File: src/rtl/instr_mem_fetch.sv
// Clocked instruction memory with self-initialising sweep, program-load port and
// registered request/valid fetch. Optional macro IMEM_BOUNDS_CHECK_EN adds AddrErr.
module instr_mem_fetch #(
  parameter int DATA_W    = 32,
  parameter int DEPTH     = 128,
  parameter int ADDR_W    = 7,
  parameter int INIT_MODE = 1
) (
  input  logic              Clk,
  input  logic              Reset,
  input  logic              ReqValid,
  output logic              ReqReady,
  input  logic [31:0]       Address,
  input  logic              Stall,
  output logic [DATA_W-1:0] Instruction,
  output logic              InstValid,
  input  logic              LoadEn,
  input  logic [ADDR_W-1:0] LoadAddr,
  input  logic [DATA_W-1:0] LoadData,
  output logic              InitBusy
`ifdef IMEM_BOUNDS_CHECK_EN
  ,
  output logic              AddrErr
`endif
);

  typedef enum logic {INIT, RUN} state_t;

  state_t            state_q, state_d;
  logic [ADDR_W-1:0] cnt_q, cnt_d;
  logic [DATA_W-1:0] mem [DEPTH];
  logic [ADDR_W-1:0] rd_idx_p0;
  logic              accept_p0;
  logic              unused_addr;

  function automatic logic [DATA_W-1:0] init_word(input logic [ADDR_W-1:0] idx);
    logic [DATA_W+1:0] prod;
    if (INIT_MODE == 0) return '0;
    prod = {{(DATA_W+2-ADDR_W){1'b0}}, idx} * (DATA_W+2)'(3);
    return prod[DATA_W-1:0];
  endfunction

  always_ff @(posedge Clk or negedge Reset) begin
    if (!Reset) begin
      state_q <= INIT;
      cnt_q   <= '0;
    end else begin
      state_q <= state_d;
      cnt_q   <= cnt_d;
    end
  end

  // Sweep writes one word per cycle; the edge writing the last index enters RUN.
  always_comb begin
    state_d = state_q;
    cnt_d   = cnt_q;
    if (state_q == INIT) begin
      cnt_d = cnt_q + 1'b1;
      if (cnt_q == ADDR_W'(DEPTH - 1)) state_d = RUN;
    end
  end

  assign InitBusy  = (state_q == INIT);
  assign ReqReady  = (state_q == RUN) && !Stall;
  assign accept_p0 = ReqValid && ReqReady;
  assign rd_idx_p0 = Address[ADDR_W+1:2];

  // Memory has no reset; the sweep is its only initialisation, and loads are ignored during it.
  always_ff @(posedge Clk) begin
    if (state_q == INIT)
      mem[cnt_q] <= init_word(cnt_q);
    else if (LoadEn)
      mem[LoadAddr] <= LoadData;
  end

`ifdef IMEM_BOUNDS_CHECK_EN
  logic oob_p0;
  assign oob_p0      = |Address[31:ADDR_W+2];
  assign unused_addr = ^Address[1:0];

  // Stage p0 -> output register: read-before-write against a same-cycle load.
  always_ff @(posedge Clk or negedge Reset) begin
    if (!Reset) begin
      Instruction <= '0;
      InstValid   <= 1'b0;
      AddrErr     <= 1'b0;
    end else if (accept_p0) begin
      Instruction <= oob_p0 ? '0 : mem[rd_idx_p0];
      InstValid   <= 1'b1;
      AddrErr     <= oob_p0;
    end else if (!Stall) begin
      InstValid   <= 1'b0;
      AddrErr     <= 1'b0;
    end
  end
`else
  assign unused_addr = ^{Address[31:ADDR_W+2], Address[1:0]};

  // Stage p0 -> output register: read-before-write against a same-cycle load.
  always_ff @(posedge Clk or negedge Reset) begin
    if (!Reset) begin
      Instruction <= '0;
      InstValid   <= 1'b0;
    end else if (accept_p0) begin
      Instruction <= mem[rd_idx_p0];
      InstValid   <= 1'b1;
    end else if (!Stall) begin
      InstValid   <= 1'b0;
    end
  end
`endif

endmodule

File: config.mk
export PLATFORM = ihp-sg13g2
export DESIGN_NAME = instr_mem_fetch
export DESIGN_NICKNAME = d
export VERILOG_FILES = /design/src/rtl/instr_mem_fetch.sv
export SDC_FILE = /design/constraint.sdc
export NUM_CORES = 2
export LEC_CHECK = 0
export BUFFER_PORTS_ARGS = -buffer_cell sg13g2_buf_4
export CAP_MARGIN = 20
export CORE_ASPECT_RATIO = 1.1
export CORE_MARGIN = 35
export CORE_UTILIZATION = 29
export CTS_CLUSTER_DIAMETER = 50
export DETAILED_ROUTE_END_ITERATION = 8
export GPL_TIMING_DRIVEN = 1
export PLACE_DENSITY = 0.42
export SETUP_SLACK_MARGIN = 0.05
export SLEW_MARGIN = 15
export SYNTH_ARGS = -nofsm -noshare
export SYNTH_HDL_FRONTEND = slang
export SYNTH_SLANG_ARGS = --single-unit
export TNS_END_PERCENT = 30
File: constraint.sdc
create_clock -name Clk -period 2 [get_ports Clk]
set_input_delay 0.2 -clock Clk [delete_from_list [all_inputs] [get_ports Clk]]
set_output_delay 0.2 -clock Clk [all_outputs]
set_load 0.05 [all_outputs]
==> results.md <==
Worst setup path:
- The largest individual stage delay along the critical path comes from the cell sg13g2_dlygate4sd3_1.
- The critical path contains buffers and inverters numbering 4 combined.
- Among cell families on the critical path, the largest total delay comes from buffers and inverters.
- STA puts the critical path data required time at roughly 2.5 ns.
- The critical path goes through dlygate4sd3_1 -> buf_4 -> buf_1 -> nand2_1 -> a221oi_1 -> nand2b_1 -> and4_1 -> o21ai_1 -> a21oi_2 -> buf_8 -> nand2b_1.
- The largest single stage delay on the critical path is 0.45 ns.
- The startpoint of the most critical setup path is Address[8].
- The kind of launch point of the worst setup path is an input pin.
- The arrival time at the worst endpoint is 2.75 ns.
- The worst setup path is captured at a flip-flop.
- In this run the worst path has a maximum fanout of 7.
- Counting cells, the worst reg-to-reg path comes to 9.
- The cell type with the highest occurrence count on the critical path is sg13g2_nand2b_1.
- The critical path runs through a total of 11 cells.
- The worst register-to-register path begins at mem[29][30].
- The type of the setup path with the least slack is input pin to flip-flop.

Synthesis:
- The mapped netlist covers 356800 um^2.
- The count of mapped cells out of synthesis is about 17000.
- For this run, the number of Yosys warnings is 1.
- The fraction of the mapped netlist area in compound gates is between 10% and 20%.
- The post-synthesis area per instance is 21.48 um^2.
- In the synthesized netlist, mux cells make up 12.83% of the area.
- By area the synthesized netlist is led by sg13g2_dfrbpq_1, sg13g2_mux4_1, sg13g2_o21ai_1, sg13g2_nand2_1, sg13g2_buf_8.
- After Yosys synthesis, XOR and XNOR cells account for less than 1% of the synthesized area.
- The distinct cell type count of the synthesized netlist is 40.
- The top cell type by area accounts for between 50% and 60% of the synthesized area.
- The flop and latch count out of synthesis is 4137.
- Summed over all instances, the cell type with the most area after synthesis is sg13g2_dfrbpq_1.
- The most common flop cell mapped by yosys is sg13g2_dfrbpq_1.
- The share of the Yosys chip area taken by registers is 56.80%.
- The largest family of logic cells by synthesized area is multiplexers.
- Of the total synthesized cell area, the portion taken by AND, OR, NAND and NOR gates is 10.18%.

Timing:
- The final count of hold timing violations came to 0.
- Setup repair after global routing could not meet its margin everywhere.
- In this run the tightest slew margin relative to its limit is 72.03%.
- Dividing the final minimum period by the clock period gives 112.8%.
- Final hold analysis gives a worst-case slack of about 0.28 ns.
- The worst setup skew after layout is 0.05520 ns.
- Across all setup checks in the final design, the least slack found is -0.2553 ns.
- The number of max-slew violations in the final report came to 0.
- The max-fanout violation count came to 6.
- Setup violations remaining at the end of the flow were counted as 7.
- The maximum clock rate is 0.4434 GHz.
- After layout, the minimum clock period comes to 2.255 ns.
- After routing, the total negative slack on setup checks comes to -0.4901 ns.
- At the pin with the least slew margin, the transition time is ~0.7 ns.

Detailed routing:
- The wire length reported by the detailed router is 986.6 mm.
- In the final routing, the length of wire on Metal2 measures 506.3 mm.
- The average detailed-routed wire length per instance is 40.05 um.
- The number of antenna-violating nets in the routed design is 0.
- The wire length on Metal4 is 24.36 mm.
- The pre-antenna-repair detailed-routing pass consisted of 6 iterations.
- The via density per instance is 5.827.
- For this run, design rule violations remaining after detail routing come to 0.
- Detailed routing placed a total of 454.5 mm of wire on Metal3.
- The number of design-rule violations left by the first detailed-router iteration is 7422.
- The routed layout has 143600 vias.
- After detailed routing, no signal wire sits above Metal5.

CTS:
- The worst-case clock buffer depth is 5.
- The clock input transition at the sequential cells of the worst setup and hold paths is 0.02 ns.
- The deepest level of the CTS H-tree is 7.
- Clock tree synthesis found a total of between 4000 and 5000 sinks.
- The root buffer cell chosen for the clock tree is sg13g2_buf_16.
- The number of buffers created by CTS is 998.
- For the worst-skew pair, the clock arrives at the later sink with an insertion delay of 0.66 ns.
- TritonCTS built the clock tree.

GRT:
- Summed over all layers, the global routing overflow is 0.
- The via count of the first global-routing pass is 146200.
- The initial antenna violation count is 57.
- Global routing used under 10% of the available tracks across all layers.
- Entering global routing, the biggest net connects 17 pins.
- The first global-routing pass estimated ~1300 mm of wire.

Finish:
- The synthesis-to-layout area growth is 34.18%.
- For this run, the post-layout net count is 24040.
- The share of post-route cells with drive strength above 1 is 18.33%.
- The share of the core filled with cells is 39.02%.

Min path:
- The instance count along the most critical hold path is 2.
- The path category of the worst min-delay check is flip-flop to flip-flop.
- The startpoint identified for the worst hold timing path is mem[17][22].

Power and ir drop:
- Summed over all cells, the static leakage comes to approximately 51000 nW.
- Power spread over the standard cell area amounts to 499.9 nW/um^2.
- The worst voltage drop across the vdd grid is 28690 uV.

Outcome:
- The run finished, with violations left.
- The checks that failed: fanout limit, setup timing.

Place:
- The total half-perimeter wirelength after legalization and detailed placement is 776.8 mm.
- The count of buffers from port buffering is 85.
- The final estimated routing congestion in global placement is 0.4691.
- The worst slack at placement is -0.7566 ns.

Die:
- The die width is 1.128 mm.
- After floorplanning, the core was divided into roughly 310 placement rows.
- The flow inserted 0 tap cells.
- The standard cell core area is 1227000 um^2.
- The floorplan step set the die height to 1.233 mm.
- The area of the die is 1391000 um^2.
- The initial utilization of the core area, before any placement, comes to between 20 and 30%.
- For this design the top-level I/O count stands at 111.

Run:
- The max-capacitance violation count is 0.
registers in the layout, summed over array words and instances, names as in the netlist:
signal	count
Instruction	32
cnt_q	7
state_q	1
InstValid	1
mem	4096
power by group:
part | switching, mW | total, mW | internal (mW)
clock network | 35.4 | 121 | 85.7
registers | 0 | 112 | 112
logic | 3.12 | 6.58 | 3.46
cell usage after synthesis, types with 2 or more instances:
master	count
sg13g2_buf_4	500
sg13g2_or2_1	13
sg13g2_mux2_1	153
sg13g2_buf_1	283
sg13g2_nor2_1	89
sg13g2_inv_1	20
sg13g2_buf_16	19
sg13g2_buf_8	752
sg13g2_mux4_1	1129
sg13g2_buf_2	268
sg13g2_nand2b_1	144
sg13g2_or3_1	4
sg13g2_xor2_1	3
sg13g2_dfrbpq_1	4137
sg13g2_and2_2	3
sg13g2_nor3_1	23
sg13g2_nand3b_1	3
sg13g2_nand4_1	22
sg13g2_xnor2_1	10
sg13g2_and4_1	2
sg13g2_nor2_2	11
sg13g2_nor2b_1	29
sg13g2_nand3_1	66
sg13g2_nand2_2	130
sg13g2_nor3_2	2
sg13g2_a221oi_1	50
sg13g2_a22oi_1	93
sg13g2_and2_1	39
sg13g2_inv_2	2
sg13g2_o21ai_1	4259
sg13g2_a21o_1	14
sg13g2_nand2_1	4237
sg13g2_a21oi_1	82
sg13g2_nor4_1	7
sg13g2_a21oi_2	6
cell type report:
cell class,count,area (um^2)
fillers,73550,748300
flip-flops and latches,4137,202700
multi-input cells,10630,123900
repair buffers,4083,66160
clock buffers,1244,53070
tie cells,4096,29730
clock inverters,394,2950
diodes,34,185.1
inverters,22,123.4
stage by stage:
stage,cells,cell area (um^2),power (mW)
6_report,24640,478800,239.4
3_3_place_gp,22780,418500,119.0
4_1_cts,24520,476300,239.9
5_1_grt,24610,478700,244.3
2_1_floorplan,20700,386600,116.9
3_5_place_dp,22790,418500,118.9
layout by cell type (no fill, tap or decap), types with 17 or more instances in the layout:
cell type / n
sg13g2_buf_16: 1320
sg13g2_buf_1: 1231
sg13g2_a221oi_1: 50
sg13g2_inv_4: 93
sg13g2_buf_2: 656
sg13g2_dfrbpq_1: 4123
sg13g2_nor2_1: 73
sg13g2_buf_8: 1498
sg13g2_dlygate4sd3_1: 61
sg13g2_nand2_2: 139
sg13g2_and2_1: 38
sg13g2_inv_2: 167
sg13g2_mux2_1: 151
sg13g2_nand2b_1: 144
sg13g2_nand3_1: 66
sg13g2_antennanp: 34
sg13g2_nor3_1: 17
sg13g2_mux4_1: 1129
sg13g2_a22oi_1: 93
sg13g2_nor2b_1: 25
sg13g2_nor2_2: 27
sg13g2_nand2_1: 4228
sg13g2_inv_1: 156
sg13g2_a21oi_1: 74
sg13g2_buf_4: 561
sg13g2_nand4_1: 22
sg13g2_tiehi: 4096
sg13g2_o21ai_1: 4259
metal layers:
metal | vias up | global-route usage, %
Metal5 | - | 0.02940
Metal4 | 37 | 0.1933
Metal3 | 1964 | 15.20
Metal2 | 67410 | 20.46
Metal1 | 74160 | -
cell families after synthesis:
group | Yosys count
buffers and inverters | 1844
DFF | 4137
and+or+nand+nor | 4828
xor gates and xnor gates | 13
muxes | 1282
other | 1
AOI/OAI and AO/OA | 4504
path summary, 6_finish.rpt:
kind / end / slack [ns]
setup / recovery: Instruction[24] / -0.26
hold / removal: mem[17][22] / 0.28
setup reg to reg: Instruction[30] / 0.07
hold reg to reg: mem[17][22] / 0.28
max in group asynchronous: Instruction[5] / 0.76
min in group asynchronous: Instruction[2] / 0.75
repair_timing:
| item | in CTS | in global routing |
|---|---|---|
| setup endpoints to repair | 1184 | 1772 |
| setup buffers | 35 | 79 |
| endpoints found under the hold margin | 968 | 36 |
| pin swaps | 21 | 60 |
| resized for setup | 54 | 199 |
| hold buffers | 56 | 6 |
worst register-to-register path, stage delays in order (launching register included):
cell and delay (ns):
sg13g2_dfrbpq_1 0.18, sg13g2_mux4_1 0.20, sg13g2_mux2_1 0.15, sg13g2_mux2_1 0.13, sg13g2_o21ai_1 0.54, sg13g2_buf_8 0.22, sg13g2_nand2_1 0.09, sg13g2_nand3_1 0.07
sg13g2_buf_4 0.12, sg13g2_nand3_1 0.09
Note: power is estimated with default switching activity, not from simulation.
